===== src/rtl/lc3_controller_pkg.sv =====
// Shared types and encodings for the LC3 control FSM: states, opcodes,
// memory-access codes and the opcode classifier that picks the execute successor.
package lc3_pkg;

  typedef enum logic [3:0] {
    S_RST, S_FETCH, S_DECODE, S_EXEC, S_MIND, S_MRD, S_MWR, S_WB, S_UPDPC
  } state_e;

  typedef enum logic [2:0] {
    OC_ALU, OC_LOAD, OC_IND, OC_STORE, OC_CTRL, OC_NOP
  } op_class_e;

  localparam logic [3:0] OP_BR   = 4'b0000;
  localparam logic [3:0] OP_ADD  = 4'b0001;
  localparam logic [3:0] OP_LD   = 4'b0010;
  localparam logic [3:0] OP_ST   = 4'b0011;
  localparam logic [3:0] OP_JSR  = 4'b0100;
  localparam logic [3:0] OP_AND  = 4'b0101;
  localparam logic [3:0] OP_LDR  = 4'b0110;
  localparam logic [3:0] OP_STR  = 4'b0111;
  localparam logic [3:0] OP_RTI  = 4'b1000;
  localparam logic [3:0] OP_NOT  = 4'b1001;
  localparam logic [3:0] OP_LDI  = 4'b1010;
  localparam logic [3:0] OP_STI  = 4'b1011;
  localparam logic [3:0] OP_JMP  = 4'b1100;
  localparam logic [3:0] OP_RES  = 4'b1101;
  localparam logic [3:0] OP_LEA  = 4'b1110;
  localparam logic [3:0] OP_TRAP = 4'b1111;

  localparam logic [1:0] MEM_RD   = 2'd0;
  localparam logic [1:0] MEM_IND  = 2'd1;
  localparam logic [1:0] MEM_WR   = 2'd2;
  localparam logic [1:0] MEM_IDLE = 2'd3;

  function automatic op_class_e op_class(input logic [3:0] op);
    case (op)
      OP_ADD, OP_AND, OP_NOT, OP_LEA: return OC_ALU;
      OP_LD, OP_LDR:                  return OC_LOAD;
      OP_LDI, OP_STI:                 return OC_IND;
      OP_ST, OP_STR:                  return OC_STORE;
      OP_BR, OP_JMP:                  return OC_CTRL;
      default:                        return OC_NOP;
    endcase
  endfunction

  function automatic logic [1:0] mem_code(input state_e s);
    case (s)
      S_MIND:  return MEM_IND;
      S_MRD:   return MEM_RD;
      S_MWR:   return MEM_WR;
      default: return MEM_IDLE;
    endcase
  endfunction

endpackage


===== src/rtl/lc3_controller_if.sv =====
// Handshake and control bundle between the LC3 controller (master) and the
// datapath/memory stages (slave).
interface lc3_controller_if;
  logic        complete_instr;
  logic        complete_data;
  logic [15:0] IR;
  logic [2:0]  psr;
  logic        enable_fetch;
  logic        enable_decode;
  logic        enable_execute;
  logic        enable_writeback;
  logic        enable_updatePC;
  logic        br_taken;
  logic [1:0]  mem_state;
  logic        mem_err;

  modport master (
    input  complete_instr, complete_data, IR, psr,
    output enable_fetch, enable_decode, enable_execute, enable_writeback,
           enable_updatePC, br_taken, mem_state, mem_err
  );

  modport slave (
    output complete_instr, complete_data, IR, psr,
    input  enable_fetch, enable_decode, enable_execute, enable_writeback,
           enable_updatePC, br_taken, mem_state, mem_err
  );
endinterface


===== src/rtl/lc3_controller.sv =====
// Multi-cycle LC3 control FSM; every output is a register loaded from the
// next-state decode so it lines up with the state it belongs to.
module lc3_controller
  import lc3_pkg::*;
#(
  parameter int MEM_TIMEOUT = 15
) (
  input  logic            clock,
  input  logic            reset,
  lc3_controller_if.master bus
);

  localparam int CW = $clog2(MEM_TIMEOUT + 1);
  localparam logic [CW-1:0] CNT_LAST = CW'(MEM_TIMEOUT - 1);

  state_e        state_q, state_d;
  logic [CW-1:0] cnt_q, cnt_d;
  logic [3:0]    op_q;
  logic [2:0]    nzp_q;
  logic          err_d;
  logic          mem_wait;
  logic          en_fetch_q, en_decode_q, en_exec_q, en_wb_q, en_upd_q;
  logic          br_taken_q, mem_err_q;
  logic [1:0]    mem_state_q;
  logic          unused_ir;

  assign unused_ir = ^bus.IR[8:0];
  assign mem_wait  = (state_q == S_MIND) || (state_q == S_MRD) || (state_q == S_MWR);

  always_comb begin
    state_d = state_q;
    cnt_d   = cnt_q;
    err_d   = mem_err_q;
    case (state_q)
      S_RST:    state_d = S_FETCH;
      S_FETCH:  if (bus.complete_instr) state_d = S_DECODE;
      S_DECODE: state_d = S_EXEC;
      S_EXEC: begin
        case (op_class(op_q))
          OC_ALU:   state_d = S_WB;
          OC_LOAD:  state_d = S_MRD;
          OC_IND:   state_d = S_MIND;
          OC_STORE: state_d = S_MWR;
          default:  state_d = S_UPDPC;
        endcase
      end
      S_MIND:   if (bus.complete_data) state_d = (op_q == OP_LDI) ? S_MRD : S_MWR;
      S_MRD:    if (bus.complete_data) state_d = S_WB;
      S_MWR:    if (bus.complete_data) state_d = S_UPDPC;
      S_WB:     state_d = S_UPDPC;
      S_UPDPC:  state_d = S_FETCH;
      default:  state_d = S_RST;
    endcase
    // A handshake on the final allowed cycle wins over the timeout.
    if (mem_wait && !bus.complete_data) begin
      if (cnt_q == CNT_LAST) begin
        state_d = S_UPDPC;
        err_d   = 1'b1;
      end else begin
        cnt_d = cnt_q + CW'(1);
      end
    end
    if (state_d != state_q) cnt_d = '0;
  end

  always_ff @(posedge clock or negedge reset) begin
    if (!reset) begin
      state_q     <= S_RST;
      cnt_q       <= '0;
      op_q        <= '0;
      nzp_q       <= '0;
      en_fetch_q  <= 1'b0;
      en_decode_q <= 1'b0;
      en_exec_q   <= 1'b0;
      en_wb_q     <= 1'b0;
      en_upd_q    <= 1'b0;
      br_taken_q  <= 1'b0;
      mem_err_q   <= 1'b0;
      mem_state_q <= MEM_IDLE;
    end else begin
      state_q     <= state_d;
      cnt_q       <= cnt_d;
      mem_err_q   <= err_d;
      en_fetch_q  <= (state_d == S_FETCH);
      en_decode_q <= (state_d == S_DECODE);
      en_exec_q   <= (state_d == S_EXEC);
      en_wb_q     <= (state_d == S_WB);
      en_upd_q    <= (state_d == S_UPDPC);
      mem_state_q <= mem_code(state_d);
      if (state_q == S_DECODE) begin
        op_q  <= bus.IR[15:12];
        nzp_q <= bus.IR[11:9];
      end
      if (state_q == S_EXEC) begin
        br_taken_q <= (op_q == OP_BR) ? |(nzp_q & bus.psr) : (op_q == OP_JMP);
      end
    end
  end

  assign bus.enable_fetch     = en_fetch_q;
  assign bus.enable_decode    = en_decode_q;
  assign bus.enable_execute   = en_exec_q;
  assign bus.enable_writeback = en_wb_q;
  assign bus.enable_updatePC  = en_upd_q;
  assign bus.br_taken         = br_taken_q;
  assign bus.mem_state        = mem_state_q;
  assign bus.mem_err          = mem_err_q;

endmodule


===== src/flat_wrapper.sv =====
// flat-port wrapper written by rule: the top's interface ports become plain ports
module lc3_controller_flat import lc3_pkg::*;
#(
  parameter int MEM_TIMEOUT = 15
)
  (clock, reset, bus_complete_instr, bus_complete_data, bus_IR, bus_psr, bus_enable_fetch, bus_enable_decode, bus_enable_execute, bus_enable_writeback, bus_enable_updatePC, bus_br_taken, bus_mem_state, bus_mem_err);
  lc3_controller_if bus_i ();
  input  logic clock;
  input  logic reset;
  input wire logic [$bits(bus_i.complete_instr)-1:0] bus_complete_instr;
  input wire logic [$bits(bus_i.complete_data)-1:0] bus_complete_data;
  input wire logic [$bits(bus_i.IR)-1:0] bus_IR;
  input wire logic [$bits(bus_i.psr)-1:0] bus_psr;
  output wire logic [$bits(bus_i.enable_fetch)-1:0] bus_enable_fetch;
  output wire logic [$bits(bus_i.enable_decode)-1:0] bus_enable_decode;
  output wire logic [$bits(bus_i.enable_execute)-1:0] bus_enable_execute;
  output wire logic [$bits(bus_i.enable_writeback)-1:0] bus_enable_writeback;
  output wire logic [$bits(bus_i.enable_updatePC)-1:0] bus_enable_updatePC;
  output wire logic [$bits(bus_i.br_taken)-1:0] bus_br_taken;
  output wire logic [$bits(bus_i.mem_state)-1:0] bus_mem_state;
  output wire logic [$bits(bus_i.mem_err)-1:0] bus_mem_err;
  assign bus_i.complete_instr = bus_complete_instr;
  assign bus_i.complete_data = bus_complete_data;
  assign bus_i.IR = bus_IR;
  assign bus_i.psr = bus_psr;
  assign bus_enable_fetch = bus_i.enable_fetch;
  assign bus_enable_decode = bus_i.enable_decode;
  assign bus_enable_execute = bus_i.enable_execute;
  assign bus_enable_writeback = bus_i.enable_writeback;
  assign bus_enable_updatePC = bus_i.enable_updatePC;
  assign bus_br_taken = bus_i.br_taken;
  assign bus_mem_state = bus_i.mem_state;
  assign bus_mem_err = bus_i.mem_err;
  lc3_controller #(.MEM_TIMEOUT(MEM_TIMEOUT)) u_core (.clock(clock), .reset(reset), .bus(bus_i));
endmodule

===== config.mk =====
export PLATFORM = asap7
export DESIGN_NAME = lc3_controller_flat
export DESIGN_NICKNAME = d
export VERILOG_FILES = /design/src/rtl/lc3_controller_pkg.sv /design/src/rtl/lc3_controller_if.sv /design/src/rtl/lc3_controller.sv /design/src/flat_wrapper.sv
export SDC_FILE = /design/constraint.sdc
export NUM_CORES = 1
export LEC_CHECK = 0
export BUFFER_PORTS_ARGS = -buffer_cell BUFx2_ASAP7_75t_R
export CAP_MARGIN = 30
export CORE_ASPECT_RATIO = 1.75
export CORE_MARGIN = 2.5
export CORE_UTILIZATION = 40
export CORNER = BC
export DETAILED_ROUTE_END_ITERATION = 16
export GPL_TIMING_DRIVEN = 0
export PLACE_DENSITY = 0.65
export REMOVE_ABC_BUFFERS = 1
export SLEW_MARGIN = 10
export SYNTH_ARGS = -nofsm -noshare
export SYNTH_HDL_FRONTEND = slang
export SYNTH_SLANG_ARGS = --single-unit

===== constraint.sdc =====
# times in ps, capacitances in fF
create_clock -name clock -period 210 [get_ports clock]
set_input_delay 21 -clock clock [delete_from_list [all_inputs] [get_ports clock]]
set_output_delay 21 -clock clock [all_outputs]
set_load 2 [all_outputs]

==> results of run 1 <==
[critical path, cell delays in order (launching register included)]
cell	delay (ps)
DFFASRHQNx1	52
BUFx3	19
OR2x2	18
AND3x1	14
OAI21x1	17
AND4x1	25
AO31x2	23
AND4x2	26
[registers in the layout, summed over array words and instances (netlist names)]
name and cells:
u_core.cnt_q 4, u_core.op_q 4, u_core.nzp_q 3, u_core.state_q 3
u_core.bus.mem_state 2, u_core.bus.br_taken 1, u_core.bus.enable_decode 1, u_core.bus.enable_execute 1
u_core.bus.enable_fetch 1, u_core.bus.enable_updatePC 1, u_core.bus.enable_writeback 1, u_core.bus.mem_err 1
[cell type report]
cell class / instances / share of cell area, %
multi-input combinational: 83 / 35.29
sequential: 23 / 32.88
timing repair buffer: 48 / 15.06
tap: 66 / 7.257
inverter: 25 / 4.563
tie: 23 / 3.793
clock buffer: 3 / 0.8246
clock inverter: 1 / 0.3299
[metal layers]
| layer | vias to the layer above | GRT usage [%] |
|---|---|---|
| M3 | 70 | 8.289 |
| M2 | 800 | 5.088 |
| M5 | 0 | 1.277 |
| M7 | - | 0 |
| M4 | 19 | 1.684 |
| M1 | 581 | - |
| M6 | 0 | 0 |
[what timing repair did]
action / CTS / global route
endpoints found under the hold margin: 28 / 0
setup endpoints to repair: 9 / 5
hold buffers: 8 / 0
resized for setup: 4 / 3
pin swaps: 5 / 4
setup buffers: 13 / 5
[worst min path at each step]
stage,to,slack (ps)
4_1_cts,u_core.bus.enable_writeback,2
3_3_place_gp,u_core.bus.enable_writeback,34
6_report,u_core.cnt_q[1],2
3_5_place_dp,u_core.bus.enable_writeback,35
5_1_grt,u_core.bus.enable_writeback,0.2
2_1_floorplan,u_core.bus.mem_state[0],-5
[cells by family after synthesis]
family          after synthesis  synth area share (%)
buf+inv                      31                 9.071
simple gates                 50                 26.84
compound gates               30                 16.95
xor+xnor                      3                 2.454
other cells                   1                0.2230
flops                        23                 44.46
[where the power goes]
part | switching [W] | internal, W
logic | 0.000326 | 0.000345
clock network | 0.0000558 | 0.0000230
registers | 0.0000464 | 0.000229
total | 0.000428 | 0.000597
[placed cells by master, fill, tap and decap left out, types with 6 or more instances in the layout]
cell type    synthesis  routed
NAND2x1              7       6
DFFASRHQNx1         23      23
AND4x2               5       6
BUFx3                0      14
OA21x2               6       6
AND3x1               6       6
INVx1               20      20
TIEHIx1              1      23
AO21x1              12      11
NOR2x1               6       6
BUFx2                4      33
[metrics by stage]
step | power (W) | utilization [%] | std cells | TNS (ps)
floorplan | 0.0007362 | - | 154 | -56.61
global placement | 0.0008086 | 50.39 | 242 | -140.4
detailed placement | 0.0008200 | 50.39 | 242 | -155.9
CTS | 0.0009950 | 55.80 | 267 | -0.008632
global route | 0.001061 | 56.83 | 272 | -4.180
finish | 0.001025 | 56.83 | 272 | 0
==> results by group, run 1 <==
Floorplan
  • Effective utilization at floorplan: a little over two fifths
  • Standard-cell rows: 33
  • IO Pins: 32
  • Total Die Area: between 100 and 150 µm²
  • Core footprint: between 40 and 50 µm²
  • Floorplan die width: 10.29 µm
  • Height of the chip: 14.26 µm

Synth
  • Cell taking the most area after synthesis: DFFASRHQNx1
  • Sequential element share of the synthesized area: 44.46%
  • Cell with the most instances after synthesis: DFFASRHQNx1
  • Top flip-flop cell by instance count after synthesis: DFFASRHQNx1
  • Mapped Area: between 15 and 20 µm²
  • Commonest cells in the synthesized netlist: DFFASRHQNx1, INVx1, AO21x1
  • Share of synthesized registers carrying an async set or reset: 100.0%
  • Leading cell types by total area after synthesis: DFFASRHQNx1, AO21x1, INVx1
  • Number of cells produced by synthesis: approximately 140
  • Number of synthesized register bits: 23
  • Share of Yosys cell area claimed by the top area cell type: between 40% and 50%
  • Number of library cell types mapped by synthesis: 35
  • Average cell area after synthesis: 0.1421 µm²
  • Warnings, synthesis: 1

Detailed routing
  • Per-cell routed wire length: between 1.5 and 2 µm
  • Total detailed-routing wirelength: around 420 µm
  • Total M3 wirelength after detailed routing: 246 µm
  • Wire length on M2: approximately 120 µm
  • Via/cell ratio: between 5 and 6
  • DRC viols: 0
  • Starting DRC count in detailed routing: 33
  • Pre-antenna DRT Iters: 2
  • Wire length on M4: 39 µm
  • Top layer reached by signal wires: M5
  • Post-DRT Antenna Nets: 0
  • Via count: around 1,500

Setup path
  • Crit Reg-Reg Startpoint: u_core.op_q[2]
  • Crit start category: register
  • Flop2flop setup slack: approximately 2.2 ps
  • Crit end category: register
  • Worst setup path category: register to register
  • Reg-to-reg critical path endpoint: u_core.cnt_q[2]
  • Data required, critical path: around 230 ps
  • Maximum fanout along the worst path: 4
  • Worst path arrival time: between 200 and 250 ps
  • Depth of the most critical reg-to-reg path: 7
  • Beginning of the critical path: u_core.op_q[2]
  • End point of the critical path: u_core.cnt_q[2]

STA
  • Slew at the pin with the worst max-slew slack: 89.46 ps
  • Worst hold slack across all endpoints: 1.509 ps
  • Slew Limit Fails: 0
  • Final setup violating endpoints: 0
  • Part of the cycle the worst path needs: 98.95%
  • Maximum operating frequency: a little under 5000 MHz
  • Worst Skew: 3.687 ps
  • Final worst setup slack: approximately 2.2 ps
  • RSZ-0062 raised after global routing: true
  • Minimum clock period after layout: 207.8 ps
  • Slew margin rel.: between 70% and 80%
  • Final number of hold-violating endpoints: 0

Placed design
  • Post-placement cell area: ~24 µm²
  • Post-detailed-placement half-perimeter wirelength: between 300 and 400 µm
  • Gp weighted congestion: a little under 0.5
  • Number of buffer cells added on primary ports: 22
  • Post-Place Setup Slack: -26.71 ps

Clocking
  • Clock latency of the later-clocked register in the worst-skew pair: approximately 38 ps
  • Number of levels the H-tree was split into: 1
  • TritonCTS clock tree: built
  • Clk sink count: 23
  • CTS root buffer: BUFx2
  • Clock slew at reported path FFs: roughly 32 ps
  • Maximum count of clock buffers along a single path: 2
  • Total clock buffers created by CTS: 3

Finish
  • Layout Area Growth over Synthesis: 35.24%
  • Ant. Diodes: 0
  • Proportion of layout cells with a drive suffix above 1: a little under half
  • Area of the multi-input gates: about 9.4 µm²
  • Nets: between 200 and 250
  • Post-route cell area: ~27 µm²
  • Total of fill cells in the finished design: between 200 and 300
  • Area of all sequential standard cells: 8.719 µm²

Global route
  • Vias in the first global route: around 1,400
  • GRT overflow: 0
  • Pin count of the biggest net entering global routing: 24
  • First-pass GRT wire length: between 600 and 700 µm
  • Total track usage: about 3.4%

Status
  • Outcome: complete, no violations

Min path
  • Hold Crit Class: input port to asynchronous set/reset pin

Job
  • # Max-Cap Violations: 0

Power
  • Power density over the cells: slightly below 40,000 nW/µm²
  • Worst VDD drop: approximately 0.01 V
  • Leak pwr: between 10 and 15 nW
(Power assumes the default switching activity.)
==> inputs of run 2 (changes only) <==
--- a/config.mk
+++ b/config.mk
@@ -8,13 +8,11 @@
 export BUFFER_PORTS_ARGS = -buffer_cell BUFx2_ASAP7_75t_R
 export CAP_MARGIN = 30
 export CORE_ASPECT_RATIO = 1.75
-export CORE_MARGIN = 2.5
 export CORE_UTILIZATION = 40
 export CORNER = BC
 export DETAILED_ROUTE_END_ITERATION = 16
 export GPL_TIMING_DRIVEN = 0
 export PLACE_DENSITY = 0.65
-export REMOVE_ABC_BUFFERS = 1
 export SLEW_MARGIN = 10
 export SYNTH_ARGS = -nofsm -noshare
 export SYNTH_HDL_FRONTEND = slang
==> results by group, run 2 (synthesized netlist as in run 1, its figures left out) <==
Finish
  • Largest registers: u_core.cnt_q (4), u_core.op_q (4)
  • Proportion of layout cells with a drive suffix above 1: 46.45% (+0.81 points)
  • Cell Count, Final, Fillers Out: 279 (+2.6%)
  • Layout Area Growth over Synthesis: 36.88%
  • Leading cell types in the layout, fill and taps excluded: BUFx2, DFFASRHQNx1, TIEHIx1
  • Ant. Diodes: 0 (unchanged)
  • Most common library cell in the layout ignoring fill and taps: BUFx2
  • Nets: 235 (+2.2%)

Clocking
  • Number of levels the H-tree was split into: 1 (unchanged)
  • Clk sink count: 23 (unchanged)
  • Clock slew at reported path FFs: 32 ps (about the same)
  • Maximum count of clock buffers along a single path: 2 (unchanged)
  • TritonCTS clock tree: built
  • CTS root buffer: BUFx2
  • Total clock buffers created by CTS: 3 (unchanged)
  • Clock latency of the later-clocked register in the worst-skew pair: 38 ps (about the same)

STA
  • Slew at the pin with the worst max-slew slack: 83.67 ps (-5.784 ps)
  • Worst hold slack across all endpoints: -0.7253 ps (-2.234 ps)
  • Minimum clock period after layout: 206.1 ps (-1.718 ps)
  • Setup tns final: 0 ps (unchanged)
  • Part of the cycle the worst path needs: 98.13% (-0.82 points)
  • Slew margin rel.: 73.85% (+1.8 points)
  • Slew Limit Fails: 0 (unchanged)
  • Worst Skew: 3.542 ps (-0.1453 ps)
  • Final number of hold-violating endpoints: 2 (+2)
  • Maximum operating frequency: 4853 MHz (+0.83%)
  • Final setup violating endpoints: 0 (unchanged)
  • RSZ-0062 raised after global routing: true

Floorplan
  • IO Pins: 32 (unchanged)
  • Effective utilization at floorplan: 40.78% (-1.2 points)
  • Total Die Area: 82.12 µm² (-44%)
  • Floorplan die width: 7.292 µm (-29%)
  • Standard-cell rows: 34 (+3.0%)
  • Core footprint: 48.08 µm² (+3.0%)
  • Height of the chip: 11.26 µm (-21%)

Detailed routing
  • Per-cell routed wire length: 1.401 µm (-10%)
  • Post-DRT Antenna Nets: 0 (unchanged)
  • Wire length on M4: 21 µm (-46%)
  • Total detailed-routing wirelength: 391 µm (-7.8%)
  • Pre-antenna DRT Iters: 2 (unchanged)
  • Via/cell ratio: 5.380 (-0.45%)
  • Via count: 1,501 (+2.1%)
  • Wire length on M2: 118 µm (-3.3%)
  • Total M3 wirelength after detailed routing: 235 µm (-4.5%)
  • Starting DRC count in detailed routing: 28 (-15%)
  • DRC viols: 0 (unchanged)

Setup path
  • Crit path max-delay cell type: DFFASRHQNx1
  • Maximum fanout along the worst path: 7 (+3)
  • Worst path arrival time: 231 ps (about the same)
  • Category of cells accounting for the largest share of critical-path delay: simple AND/OR/NAND/NOR gates
  • Critical Path, Cell by Cell: BUFx6f -> INVx6 -> OR5x1 -> OA22x2 -> NAND3x2 -> AO31x2 -> AND4x2
  • Worst setup path category: register to register
  • Crit end category: register
  • Largest stage delay on the critical path: 47 ps (-5 ps)
  • Cell count along the critical path: 7 (unchanged)
  • Reg-to-reg critical path endpoint: u_core.cnt_q[3]
  • Crit start category: register
  • Data required, critical path: 235 ps (about the same)
  • End point of the critical path: u_core.cnt_q[3]
  • Beginning of the critical path: u_core.state_q[0]
  • Flop2flop setup slack: 4 ps (+2 ps)
  • Crit Reg-Reg Startpoint: u_core.state_q[0]
  • Depth of the most critical reg-to-reg path: 7 (unchanged)
  • CP bufs+invs: 2 (+1)

Global route
  • Pin count of the biggest net entering global routing: 24 (unchanged)
  • GRT overflow: 0 (unchanged)
  • Total track usage: 6.006% (+2.6 points)
  • Vias in the first global route: 1,433 (+2.4%)
  • First-pass GRT wire length: 624 µm (-5.7%)

Status
  • Outcome: finished, violations left
  • Violations in the final reports: hold timing

Placed design
  • Number of buffer cells added on primary ports: 22 (unchanged)
  • Number of instances in the placed design: 250 (+3.3%)
  • Gp weighted congestion: 0.5299 (+7.3%)
  • Post-detailed-placement half-perimeter wirelength: 298.8 µm (-8.5%)

Job
  • # Max-Cap Violations: 0 (unchanged)

Power
  • Power density over the cells: 38,310 nW/µm² (-0.88%)
  • Worst VDD drop: 0.01036 V (+3.7%)
  • Leak pwr: 14.19 nW (+0.68%)

Min path
  • Hold Crit Class: input port to asynchronous set/reset pin
==> run 2: worst register-to-register path, delay by kind of cell (launching register included) <==
kind,cells,stage delay [ps]
buffers and inverters,2,28
DFF,1,47
and+or+nand+nor,3,74
AOI/OAI and AO/OA,2,45
==> run 2: layout make-up <==
type / count / area [µm²]
sequential: 23 / 8.719
fill: 269 / 21.24
inverter: 25 / 1.268
timing repair buffer: 47 / 3.674
tie: 23 / 1.006
tap: 68 / 1.983
multi-input combinational: 83 / 9.287
buffer: 6 / 0.5978
clock buffer: 3 / 0.2187
clock inverter: 1 / 0.08748
==> run 2: power breakdown <==
part	switching, W	internal [W]
registers	0.0000422	0.000229
logic	0.000331	0.000347
clock network	0.0000568	0.0000230
==> run 2: what timing repair did <==
action	CTS	global route
pin swaps	6	3
endpoints found under the setup margin	6	5
hold buffers	8	0
setup buffers	12	5
hold endpoints to repair	28	0
gates resized for setup	5	5
==> run 2: worst min path at each step <==
| stage | from | endpoint | slack [ps] | cells after the start |
|---|---|---|---|---|
| floorplan | reset | u_core.bus.mem_state[0] | -5 | 0 |
| detailed placement | reset | u_core.bus.enable_writeback | 35 | 1 |
| global route | reset | u_core.bus.mem_err | 0.5 | 2 |
| CTS | reset | u_core.bus.enable_writeback | 0.7 | 2 |
| global placement | reset | u_core.bus.enable_writeback | 34 | 1 |
| finish | reset | u_core.bus.mem_err | -0.7 | 2 |
==> run 2: routing by layer <==
| layer | GRT usage [%] | share of wire (%) | vias to the layer above |
|---|---|---|---|
| M6 | 0 | 0 | 0 |
| M5 | 2.135 | 4.1 | 0 |
| M1 | - | - | 591 |
| M3 | 15.05 | 60 | 68 |
| M2 | 9.898 | 30 | 818 |
| M4 | 1.417 | 5.4 | 24 |
| M7 | 0 | 0 | - |
==> run 2: through the flow <==
stage          utilization (%)  hold WS (ps)  setup slack (ps)  cell area [µm²]  power [W]
2_1_floorplan                -        -4.792             6.483            20.57  0.0007627
3_3_place_gp             50.24         34.43            -3.692            24.16  0.0008344
3_5_place_dp             50.24         34.55            -6.135            24.16  0.0008431
4_1_cts                  54.76        0.7478            0.5664            26.33  0.0009998
5_1_grt                  55.82        0.4839           -0.7937            26.84   0.001061
6_report                 55.82       -0.7253             3.925            26.84   0.001028
